[src/rtl/if_id_pkg.sv]
// Shared types and constants for the fetch/decode boundary queue.
// Optional statistics counters are enabled with IF_ID_QUEUE_STATS_EN.
package if_id_pkg;

   localparam int          XLEN_DEFAULT = 32;
   localparam logic [31:0] NOP_INSTR    = 32'h0000_0000;

   // One buffered fetch result at the default datapath width
   typedef struct packed {
      logic [XLEN_DEFAULT-1:0] instr;
      logic [XLEN_DEFAULT-1:0] pc_plus;
   } if_id_entry_t;

   // Occupancy counter must represent 0..depth inclusive
   function automatic int cnt_width(input int depth);
      return $clog2(depth) + 1;
   endfunction

endpackage

[src/rtl/if_id_queue_ptr_ctrl.sv]
// Read/write pointer and occupancy bookkeeping for if_id_queue.
// push/pop are re-qualified against full/empty so the count cannot wrap.
module ifq_ptr_ctrl
   import if_id_pkg::*;
#(
   parameter int DEPTH = 2
) (
   input  logic                          clk,
   input  logic                          rst,
   input  logic                          push,
   input  logic                          pop,
   input  logic                          flush,
   output logic [$clog2(DEPTH)-1:0]      rd_ptr,
   output logic [$clog2(DEPTH)-1:0]      wr_ptr,
   output logic [cnt_width(DEPTH)-1:0]   count,
   output logic                          full,
   output logic                          empty
);

   localparam int PW = $clog2(DEPTH);
   localparam int CW = cnt_width(DEPTH);

   logic [PW-1:0] rd_ptr_q, rd_ptr_d;
   logic [PW-1:0] wr_ptr_q, wr_ptr_d;
   logic [CW-1:0] count_q, count_d;
   logic          push_ok, pop_ok;

   assign full    = (count_q == CW'(DEPTH));
   assign empty   = (count_q == '0);
   assign push_ok = push & ~full;
   assign pop_ok  = pop & ~empty;

   // Next pointers/count; flush wins over any push/pop in the same cycle
   always_comb begin
      rd_ptr_d = rd_ptr_q;
      wr_ptr_d = wr_ptr_q;
      count_d  = count_q;
      if (flush) begin
         rd_ptr_d = '0;
         wr_ptr_d = '0;
         count_d  = '0;
      end else begin
         // DEPTH is a power of two, so natural overflow gives modulo wrap
         if (push_ok) wr_ptr_d = wr_ptr_q + 1'b1;
         if (pop_ok)  rd_ptr_d = rd_ptr_q + 1'b1;
         if (push_ok && !pop_ok) count_d = count_q + 1'b1;
         if (pop_ok && !push_ok) count_d = count_q - 1'b1;
      end
   end

   // Bookkeeping registers, reset wins over flush
   always_ff @(posedge clk) begin
      if (rst) begin
         rd_ptr_q <= '0;
         wr_ptr_q <= '0;
         count_q  <= '0;
      end else begin
         rd_ptr_q <= rd_ptr_d;
         wr_ptr_q <= wr_ptr_d;
         count_q  <= count_d;
      end
   end

   assign rd_ptr = rd_ptr_q;
   assign wr_ptr = wr_ptr_q;
   assign count  = count_q;

endmodule

[src/rtl/if_id_queue.sv]
// DEPTH-entry in-order IF/ID buffer of {instr, pc+step} with valid/ready
// on both sides and a synchronous flush. No same-cycle fall-through.
// Define IF_ID_QUEUE_STATS_EN to add full-stall and flush counters.
module if_id_queue
   import if_id_pkg::*;
#(
   parameter int XLEN    = XLEN_DEFAULT,
   parameter int DEPTH   = 2,
   parameter int PC_STEP = 4
) (
   input  logic                          clk,
   input  logic                          rst,
   input  logic                          in_valid,
   output logic                          in_ready,
   input  logic [XLEN-1:0]               in_instr,
   input  logic [XLEN-1:0]               in_pc,
   input  logic                          flush,
   output logic                          out_valid,
   input  logic                          out_ready,
   output logic [XLEN-1:0]               out_instr,
   output logic [XLEN-1:0]               out_pc_plus,
   output logic [cnt_width(DEPTH)-1:0]   count
`ifdef IF_ID_QUEUE_STATS_EN
   ,
   output logic [31:0]                   full_stall_cnt,
   output logic [15:0]                   flush_cnt
`endif
);

   localparam int PW = $clog2(DEPTH);

   // Local entry type so the storage follows XLEN
   typedef struct packed {
      logic [XLEN-1:0] instr;
      logic [XLEN-1:0] pc_plus;
   } entry_t;

   entry_t        mem_q [DEPTH];
   entry_t        mem_d [DEPTH];
   entry_t        head;
   logic [PW-1:0] rd_ptr, wr_ptr;
   logic          full, empty, push, pop;

   // in_ready depends only on registered occupancy, never on out_ready
   assign in_ready  = ~full;
   assign out_valid = ~empty;
   assign push      = in_valid & in_ready;
   assign pop       = out_valid & out_ready;

   ifq_ptr_ctrl #(.DEPTH(DEPTH)) u_ptr (
      .clk    (clk),
      .rst    (rst),
      .push   (push),
      .pop    (pop),
      .flush  (flush),
      .rd_ptr (rd_ptr),
      .wr_ptr (wr_ptr),
      .count  (count),
      .full   (full),
      .empty  (empty)
   );

   // Write the new entry at wr_ptr; a push in a flush cycle is dropped
   always_comb begin
      mem_d = mem_q;
      if (push && !flush) begin
         mem_d[wr_ptr].instr   = in_instr;
         mem_d[wr_ptr].pc_plus = in_pc + XLEN'(PC_STEP);
      end
   end

   // Storage carries data only; validity lives in the pointer block
   always_ff @(posedge clk) begin
      mem_q <= mem_d;
   end

   assign head        = mem_q[rd_ptr];
   assign out_instr   = out_valid ? head.instr   : XLEN'(NOP_INSTR);
   assign out_pc_plus = out_valid ? head.pc_plus : '0;

`ifdef IF_ID_QUEUE_STATS_EN
   logic [31:0] full_stall_cnt_q, full_stall_cnt_d;
   logic [15:0] flush_cnt_q, flush_cnt_d;

   // Saturating event counters; flush does not clear them
   always_comb begin
      full_stall_cnt_d = full_stall_cnt_q;
      flush_cnt_d      = flush_cnt_q;
      if (in_valid && !in_ready && full_stall_cnt_q != 32'hFFFF_FFFF)
         full_stall_cnt_d = full_stall_cnt_q + 32'd1;
      if (flush && flush_cnt_q != 16'hFFFF)
         flush_cnt_d = flush_cnt_q + 16'd1;
   end

   // Counter registers, cleared only by reset
   always_ff @(posedge clk) begin
      if (rst) begin
         full_stall_cnt_q <= '0;
         flush_cnt_q      <= '0;
      end else begin
         full_stall_cnt_q <= full_stall_cnt_d;
         flush_cnt_q      <= flush_cnt_d;
      end
   end

   assign full_stall_cnt = full_stall_cnt_q;
   assign flush_cnt      = flush_cnt_q;
`endif

endmodule

[config.mk]
export PLATFORM = asap7
export DESIGN_NAME = if_id_queue
export DESIGN_NICKNAME = d
export VERILOG_FILES = /design/src/rtl/if_id_pkg.sv /design/src/rtl/if_id_queue_ptr_ctrl.sv /design/src/rtl/if_id_queue.sv
export SDC_FILE = /design/constraint.sdc
export NUM_CORES = 1
export LEC_CHECK = 0
export BUFFER_PORTS_ARGS = -buffer_cell BUFx4_ASAP7_75t_R
export CORE_ASPECT_RATIO = 1.25
export CORE_MARGIN = 1
export CORE_UTILIZATION = 48
export CORNER = WC
export CTS_BUF_LIST = BUFx2_ASAP7_75t_R BUFx4_ASAP7_75t_R BUFx8_ASAP7_75t_R
export CTS_CLUSTER_SIZE = 20
export DETAILED_ROUTE_END_ITERATION = 6
export GPL_TIMING_DRIVEN = 1
export PLACE_DENSITY_LB_ADDON = 0.25
export SYNTH_ARGS = -nofsm -noshare
export SYNTH_HDL_FRONTEND = slang
export SYNTH_SLANG_ARGS = --single-unit
[constraint.sdc]
# times in ps, capacitances in fF
create_clock -name clk -period 550 [get_ports clk]
set_clock_uncertainty 15 [all_clocks]
set_input_delay 82.5 -clock clk [delete_from_list [all_inputs] [get_ports clk]]
set_output_delay 82.5 -clock clk [all_outputs]
set_load 1 [all_outputs]
Word level (Yosys, flattened, before mapping):

Cells that the tools add are included.

* logic and storage cells: 47
* output and inout bits: 68
* input bits: 69
* flip-flop bits (word level): 132

* muxes and demuxes: 13
* magnitude comparators: 3
* reduce and logical (&&, ||, !) cells: 10
* bitwise logic cells: 8
* add/subtract/negate cells: 5
* equal/unequal tests: 1

Operator list (count)
* bitwise mux 128 bit: 2
* 2-to-1 mux 64 bit: 4
* demux 64 bit (select 1 bit): 2
* 2-to-1 mux 32 bit: 3
* adder 32 x 3 -> 32 bit (second input constant): 1
* AND 1 bit: 4
* greater-or-equal comparator 2 bit (second input constant): 2
* logical AND 1 bit: 4
* 2-to-1 mux 2 bit: 2
* NOT 1 -> 2 bit: 2
* logical NOT 1 bit: 3
* adder 1 bit (second input constant): 2
* adder 2 x 1 -> 2 bit (second input constant): 1
* == test 2 bit (second input constant): 1
* logical NOT 2 bit: 1
* less-than comparator 2 x 1 -> 1 bit (second input constant): 1
* NOT 1 bit: 2
* nonzero test 2 bit: 1
* OR reduction 2 bit: 1
* subtractor 2 x 1 -> 2 bit (second input constant): 1

Logic depth before layout (Yosys ltp):

Gate-level depths: netlist of the first run.

* depth after elaboration: 8
* gate-level depth with buffers: 7
* mapped depth without buffers: 5

Modules after synthesis:

A second synthesis of the first run with hierarchy kept.

* cells, all modules: 857
* area, all modules: 107.498 um^2

By module, submodules not included
* if_id_queue: cells an instance 828, instances 1, seq. area each 37.325 um^2, area an instance 103.722 um^2
* ifq_ptr_ctrl: cells an instance 29, instances 1, seq. area each 1.166 um^2, area an instance 3.776 um^2

Worst setup path after synthesis of the first run:

OpenSTA, ideal clock, no wires.

* path kind: register to output
* start point: reg u_ptr.count_q[0] (netlist: u_ptr.count[0])
* end point: out out_instr[24]
* stages on the path, launching flop included: 6
* path slack: 136.7 ps
* data arrival time: 315.8 ps
* path buffers: 3
* data required time: 452.5 ps
* cell sequence: DFFHQNx1 NAND2x1 BUFx2 BUFx2 OA211x2 BUFx2

* word-level cells in the longest chain between the ends: 2

RTL lines
* from (decl): RTL line if_id_queue_ptr_ctrl.sv:25 `logic [CW-1:0] count_q, count_d;`
* from (signal assigned): RTL line if_id_queue_ptr_ctrl.sv:60 `count_q <= count_d;`
* logical NOT 2 bit: RTL line if_id_queue_ptr_ctrl.sv:29 `assign empty = (count_q == '0);`
* 2-to-1 mux 32 bit: RTL line if_id_queue.sv:78 `assign out_instr = out_valid ? head.instr : XLEN'(NOP_INSTR);`
* to (decl): RTL line if_id_queue.sv:20 `output logic [XLEN-1:0] out_instr,`

No other way between the ends.

Worst setup path after layout of the first run:

* start point: reg u_ptr.rd_ptr_q (netlist: u_ptr.rd_ptr)
* end point: out out_instr[3]

* word-level cells in the longest chain between the ends: 5

RTL lines
* from (decl): RTL line if_id_queue_ptr_ctrl.sv:23 `logic [PW-1:0] rd_ptr_q, rd_ptr_d;`
* from (signal assigned): RTL line if_id_queue_ptr_ctrl.sv:58 `rd_ptr_q <= rd_ptr_d;`
* NOT 1 -> 2 bit (implied by the code): RTL line if_id_queue.sv:77 `assign head = mem_q[rd_ptr];`
* 2-to-1 mux 64 bit (implied by the code) (3 in series): RTL line if_id_queue.sv:77
* 2-to-1 mux 32 bit: RTL line if_id_queue.sv:78

No other way between the ends. The select of a mux whose other input is x is not followed.

==> metrics.json, run 1 <==
{
  "async_flop_share": 0,
  "clkTransAtPathRegs_ps": 24,
  "worst_ep_required_time_ps": 453,
  "cp_slowest_cell": "DFFHQNx3",
  "syn-cell-area_um2": 98.88,
  "buffer_ports.inserted": 136,
  "crit_chain": "BUFx10, NAND2x1, OA211x2, BUFx4",
  "postSynthNetCount": 868,
  "ant_nets": 0,
  "drt_pre_antenna_iters": 3,
  "clkLatencyLatePin_ps": 114,
  "dpl.hpwl_um": 1326,
  "drt_drc_violations_left": 0,
  "crit_path_max_fanout": 48,
  "gpl.final_weighted_congestion": 0.5389,
  "max_freq_ghz": 1.873,
  "die_height_um": 18.05,
  "design_area_um2": 115.9,
  "insertedDiodeCount": 0,
  "clock_sink_count": 132,
  "die_area_um2": 267.7,
  "worstSetupEndpointType": "output port",
  "yosys_warnings": 1,
  "holdCritPathClass": "in2reg",
  "crit_buf_inv": 2,
  "seq_area_frac_synth": 0.3893,
  "critical_path_depth": 4,
  "worstRegToRegCells": 6,
  "detail_route.iter0.violations": 81,
  "layout-area-overhead-vs-synth_pct": 17.19,
  "boundaryPins": 137,
  "leading_cell_type_in_the_layout_fill_and_taps_excluded": "BUFx4",
  "grt_pass1_wl_um": 3070,
  "synth_ff_type": "DFFHQNx1",
  "final.setup.tns_ps": 0,
  "status": "complete, no violations",
  "setup-violations-final": 0,
  "final_net_count": 962,
  "finalMaxSlewViolations": 0,
  "worst_setup_path_category": "reg2out",
  "cpPeakStageDelay_ps": 124,
  "postPlaceCellArea_um2": 108.9,
  "dieWidth_um": 14.84,
  "synth-seq-cells": 132,
  "rrSetupSlack_ps": 79,
  "grt_pass1_vias": 6656,
  "globalRouteOverflowTotal": 0,
  "hold-path-cell-count": 3,
  "tritoncts": "done",
  "timing_worst_slew_pin_value_ps": 164.8,
  "unrepaired_setup_endpoints_after_global_routing": "no",
  "detail_route.wl_per_cell_um": 1.819,
  "tritoncts.num_buffers": 17,
  "timing.slew.headroom": 0.4850,
  "post_synth_num_cell_types": 23,
  "syn_avg_cell_area_um2": 0.1238,
  "cap_viol_max_count": 0,
  "cts_root_buffer": "BUFx4",
  "crit_arrival_ps": 436,
  "row_count": 59,
  "initial_utilization": 0.4850,
  "max-vdd-ir-drop_mv": 1.590,
  "cts_max_path_buffers": 2,
  "postSynthCellCount": 799,
  "power.leakage_uw": 1.562,
  "final_layout_size_suffix_gt1_frac": 0.4762,
  "period_needed_ps": 533.8,
  "critPathLaunchType": "register",
  "most_used_cells_in_the_layout_excluding_fill_and_tap_cells": "137 x BUFx4, 131 x DFFHQNx1, 116 x NAND2x1",
  "power.density_cell_area_mw_per_mm2": 5663,
  "final.period_utilization": 0.9705,
  "grt_usage": 0.08678,
  "clock_tree.htree_level_count": 4,
  "grt_start_max_net_pins": 69,
  "route.detailed.vias_per_inst": 6.574,
  "post-place-ws_ps": 62.17,
  "routed_wire_length_um": 1861,
  "via_count": 6725,
  "crit_path_max_delay_family": "flip-flops",
  "nFillCells": 1057,
  "design.core.area_um2": 203.9,
  "fin_ws_ps": 16.22,
  "finalHoldWorstSlack_ps": 7.130,
  "finalHoldViolations": 0
}
[final cells by class]
type / instances / area (µm²) / share of cell area
well taps: 118 / 3.441 / 0.02969
multi-input cells: 482 / 48.32 / 0.4170
inverters: 70 / 3.076 / 0.02655
flip-flops and latches: 132 / 38.52 / 0.3324
clock inverters: 12 / 1.006 / 0.008681
repair buffers: 190 / 18.37 / 0.1585
clock buffers: 19 / 3.149 / 0.02718
[routing by layer]
layer,routed length (µm),up-vias,track usage
M7,0,-,0
M6,0,0,0
M5,61,0,0.02588
M4,140,80,0.03146
M3,943,332,0.1835
M2,715,3571,0.1813
M1,-,2742,-
[repair_timing]
action                     4_1_cts  5_1_grt
setup endpoints to repair       64       17
setup buffers                    2        0
resized for setup                5        2
hold buffers                    35        0
hold endpoints to repair        35        0
[metrics by stage]
stage	total power, µW	util	cells
3_5_place_dp	478.7	0.5340	955
4_1_cts	660.3	0.5683	1023
3_3_place_gp	474.8	0.5340	955
6_report	656.3	0.5684	1023
5_1_grt	676.8	0.5684	1023
2_1_floorplan	449.6	-	799
[cells in the mapped netlist, types with 15 or more instances]
cell type / count / area, µm²
NAND2x1: 116 / 10.15
OA211x2: 65 / 7.582
DFFHQNx1: 132 / 38.49
INVx1: 69 / 3.018
BUFx2: 101 / 7.363
AND3x1: 15 / 1.312
OA21x2: 49 / 5.001
XNOR2x2: 16 / 2.566
AOI21x1: 15 / 1.750
NOR2x1: 35 / 3.062
AND2x2: 58 / 5.074
AO21x1: 72 / 6.299
[worst paths after layout]
kind | startpoint | endpoint
setup / recovery | u_ptr.rd_ptr$_SDFFE_PP0P_ | out_instr[3]
setup reg to reg | u_ptr.count[0]$_SDFFE_PP0P_ | mem_q[66]$_DFFE_PP_
hold reg to reg | mem_q[68]$_DFFE_PP_ | mem_q[68]$_DFFE_PP_
hold / removal | rst | u_ptr.rd_ptr$_SDFFE_PP0P_
[cells by family after synthesis]
kind of cell,Yosys count,share of synthesized area
xor+xnor,30,0.04910
compound gates,201,0.2086
buf+inv,185,0.1221
flops,132,0.3893
simple gates,251,0.2309
[worst register-to-register path, stage delays in order, from the launching register on]
cell and delay [ps]:
DFFHQNx1 85, BUFx2 48, NAND2x1 37, AND4x1 113, BUFx5 93, AND2x2 53, AOI21x1 13
[registers in the layout, indices dropped and copies added (netlist names)]
register,flops
mem_q,128
u_ptr.count,2
u_ptr.rd_ptr,1
u_ptr.wr_ptr,1
[report_power, final]
group	total, µW	internal, µW	switching, µW
clock network	181	93.7	87.4
logic	147	87.1	58.9
registers	328	301	26.3
(Power assumes the default switching activity.)
==> run 2, diff against run 1 <==
SETUP_SLACK_MARGIN = 30.0   (was default)
==> run 2 against run 1 <==
  * Flip-flop and latch count unchanged
  * Routed wire length up 3.7%
  * Count of clock-buffer cells in the layout unchanged
  * Clock power about the same
  * Hold slack better by 0.55 ps
  * Cell area up 1.4%
  * Sequential power about the same
  * Sequential share of layout area down 0.45 points
  * First-iteration DRC count up 22%
  * Final cell count up 0.39%
  * Maximum frequency up 2.4%
  * Non-clock buffer count up 4
  * Largest cell class unchanged
==> metrics.json, run 2 (synthesis results as in run 1) <==
{
  "worst_ep_required_time": {"value": 453, "unit": "ps", "change": "about the same"},
  "design.core.area": {"value": 203.9, "unit": "µm²", "change": "unchanged"},
  "status": "complete, no violations",
  "routed_wire_length": {"value": 1929, "unit": "µm", "change": "+3.7%"},
  "cts_max_path_buffers": {"value": 2, "change": "unchanged"},
  "wire_length_on_m3": {"value": 986, "unit": "µm", "change": "+4.6%"},
  "final_layout_size_suffix_gt1_frac": {"value": 0.4873, "change": "+0.01111"},
  "drt_drc_violations_left": {"value": 0, "change": "unchanged"},
  "most_used_cells_in_the_layout_excluding_fill_and_tap_cells": "137 x BUFx4, 131 x DFFHQNx1, 108 x NAND2x1",
  "crit_path_max_fanout": {"value": 24, "change": "-50%"},
  "grt_start_max_net_pins": {"value": 69, "change": "unchanged"},
  "row_count": {"value": 59, "change": "unchanged"},
  "max_freq": {"value": 1.918, "unit": "GHz", "change": "+2.4%"},
  "wl_m2": {"value": 733, "unit": "µm", "change": "+2.5%"},
  "insertedDiodeCount": {"value": 0, "change": "unchanged"},
  "clock_sink_count": {"value": 132, "change": "unchanged"},
  "boundaryPins": {"value": 137, "change": "unchanged"},
  "setup-violations-final": {"value": 0, "change": "unchanged"},
  "finalMaxSlewViolations": {"value": 0, "change": "unchanged"},
  "worstSetupEndpointType": "output port",
  "initial_utilization": {"value": 0.4850, "change": "unchanged"},
  "drt_pre_antenna_iters": {"value": 3, "change": "unchanged"},
  "globalRouteOverflowTotal": {"value": 0, "change": "unchanged"},
  "post-place-ws": {"value": 62.17, "unit": "ps", "change": "unchanged"},
  "max-vdd-ir-drop": {"value": 1.604, "unit": "mV", "change": "+0.85%"},
  "final.period_utilization": {"value": 0.9478, "change": "-0.02270"},
  "critPathLaunchType": "register",
  "clkTransAtPathRegs": {"value": 24, "unit": "ps", "change": "about the same"},
  "holdCritPathClass": "in2reg",
  "postPlaceCellArea": {"value": 108.9, "unit": "µm²", "change": "unchanged"},
  "leading_cell_type_in_the_layout_fill_and_taps_excluded": "BUFx4",
  "period_needed": {"value": 521.3, "unit": "ps", "change": "-12.49 ps"},
  "largest_register_ffs": {"value": 128, "change": "unchanged"},
  "highest_layer": "M5",
  "buffer_ports.inserted": {"value": 136, "change": "unchanged"},
  "detail_route.wl_per_cell": {"value": 1.878, "unit": "µm", "change": "+3.3%"},
  "design_area": {"value": 117.5, "unit": "µm²", "change": "+1.4%"},
  "final.setup.tns": {"value": 0, "unit": "ps", "change": "unchanged"},
  "grt_pass1_vias": {"value": 6656, "change": "unchanged"},
  "timing_worst_slew_pin_value": {"value": 166.6, "unit": "ps", "change": "+1.756 ps"},
  "worst_setup_path_category": "reg2out",
  "power.density_cell_area": {"value": 5612, "unit": "mW/mm²", "change": "-0.91%"},
  "detail_route.iter0.violations": {"value": 99, "change": "+22%"},
  "crit_arrival": {"value": 424, "unit": "ps", "change": "-12 ps"},
  "layout-area-overhead-vs-synth_pct": 18.80,
  "final_net_count": {"value": 966, "change": "+0.42%"},
  "timing.slew.headroom": {"value": 0.4795, "change": "-0.005487"},
  "ant_nets": {"value": 0, "change": "unchanged"},
  "fin_ws": {"value": 28.70, "unit": "ps", "change": "+12.49 ps"},
  "grt_usage": {"value": 0.08678, "change": "unchanged"},
  "unrepaired_setup_endpoints_after_global_routing": "yes",
  "tritoncts.num_buffers": {"value": 17, "change": "unchanged"},
  "grt_pass1_wl": {"value": 3070, "unit": "µm", "change": "unchanged"},
  "max_flop_register": "mem_q",
  "m4RoutedLength": {"value": 149, "unit": "µm", "change": "+6.4%"},
  "cap_viol_max_count": {"value": 0, "change": "unchanged"},
  "dpl.hpwl": {"value": 1326, "unit": "µm", "change": "unchanged"},
  "dieWidth": {"value": 14.84, "unit": "µm", "change": "unchanged"},
  "via_count": {"value": 6783, "change": "+0.86%"},
  "nFillCells": {"value": 1045, "change": "-1.1%"},
  "gpl.final_weighted_congestion": {"value": 0.5389, "change": "unchanged"},
  "power.leakage": {"value": 1.607, "unit": "µW", "change": "+2.9%"},
  "cts_root_buffer": "BUFx4",
  "route.detailed.vias_per_inst": {"value": 6.605, "change": "+0.47%"},
  "clkLatencyLatePin": {"value": 114, "unit": "ps", "change": "about the same"},
  "die_area": {"value": 267.7, "unit": "µm²", "change": "unchanged"},
  "clock_tree.htree_level_count": {"value": 4, "change": "unchanged"},
  "die_height": {"value": 18.05, "unit": "µm", "change": "unchanged"},
  "finalHoldViolations": {"value": 0, "change": "unchanged"},
  "tritoncts": "done"
}
==> run 2: worst paths after layout <==
path	depth (start not counted)	end	slack (ps)	startpoint
max	5	out_instr[8]	29	u_ptr.rd_ptr$_SDFFE_PP0P_
max reg2reg	7	mem_q[66]$_DFFE_PP_	62	u_ptr.count[1]$_SDFFE_PP0P_
min reg2reg	1	mem_q[68]$_DFFE_PP_	65	mem_q[68]$_DFFE_PP_
min	3	u_ptr.rd_ptr$_SDFFE_PP0P_	8	rst
==> run 2: cell type report <==
class	count	area, µm²	area share
Tap cell	118	3.441	0.02929
Inverter	70	3.076	0.02619
Clock inverter	12	1.006	0.008564
Clock buffer	19	3.149	0.02681
Multi-Input combinational cell	482	48.78	0.4153
Timing Repair Buffer	194	19.49	0.1659
Sequential cell	132	38.52	0.3279
==> run 2: critical path: stages (launching register included) <==
cell,delay (ps)
DFFHQNx3,112
BUFx12f,41
BUFx16f,38
NAND2x1,29
OA211x2,41
BUFx4,35
==> run 2: per-layer routing <==
layer,vias to the layer above,track usage
M7,-,0
M6,0,0
M5,0,0.02588
M4,78,0.03146
M3,350,0.1835
M2,3605,0.1813
M1,2750,-
==> run 2: timing repair <==
| item | in CTS | in global routing |
|---|---|---|
| resized for setup | 8 | 20 |
| cloned | 0 | 2 |
| endpoints found under the hold margin | 35 | 0 |
| hold buffers | 35 | 0 |
| setup buffers | 2 | 2 |
| endpoints found under the setup margin | 65 | 64 |
| pin swaps | 0 | 0 |
==> run 2: where the power goes <==
part / internal (µW) / switching (µW) / total [µW] / leakage, µW
registers: 301 / 27.2 / 329 / 0.409
clock network: 93.7 / 87.6 / 181 / 0.0746
logic: 88.4 / 59.4 / 149 / 1.12
==> run 2: through the flow <==
stage	cells	total power, µW	util	hold WS (ps)
floorplan	799	449.6	-	61.69
global placement	955	474.8	0.5340	63.55
detailed placement	955	478.7	0.5340	65.13
CTS	1023	660.3	0.5684	4.750
global route	1027	679.5	0.5762	2.557
finish	1027	659.2	0.5762	7.678
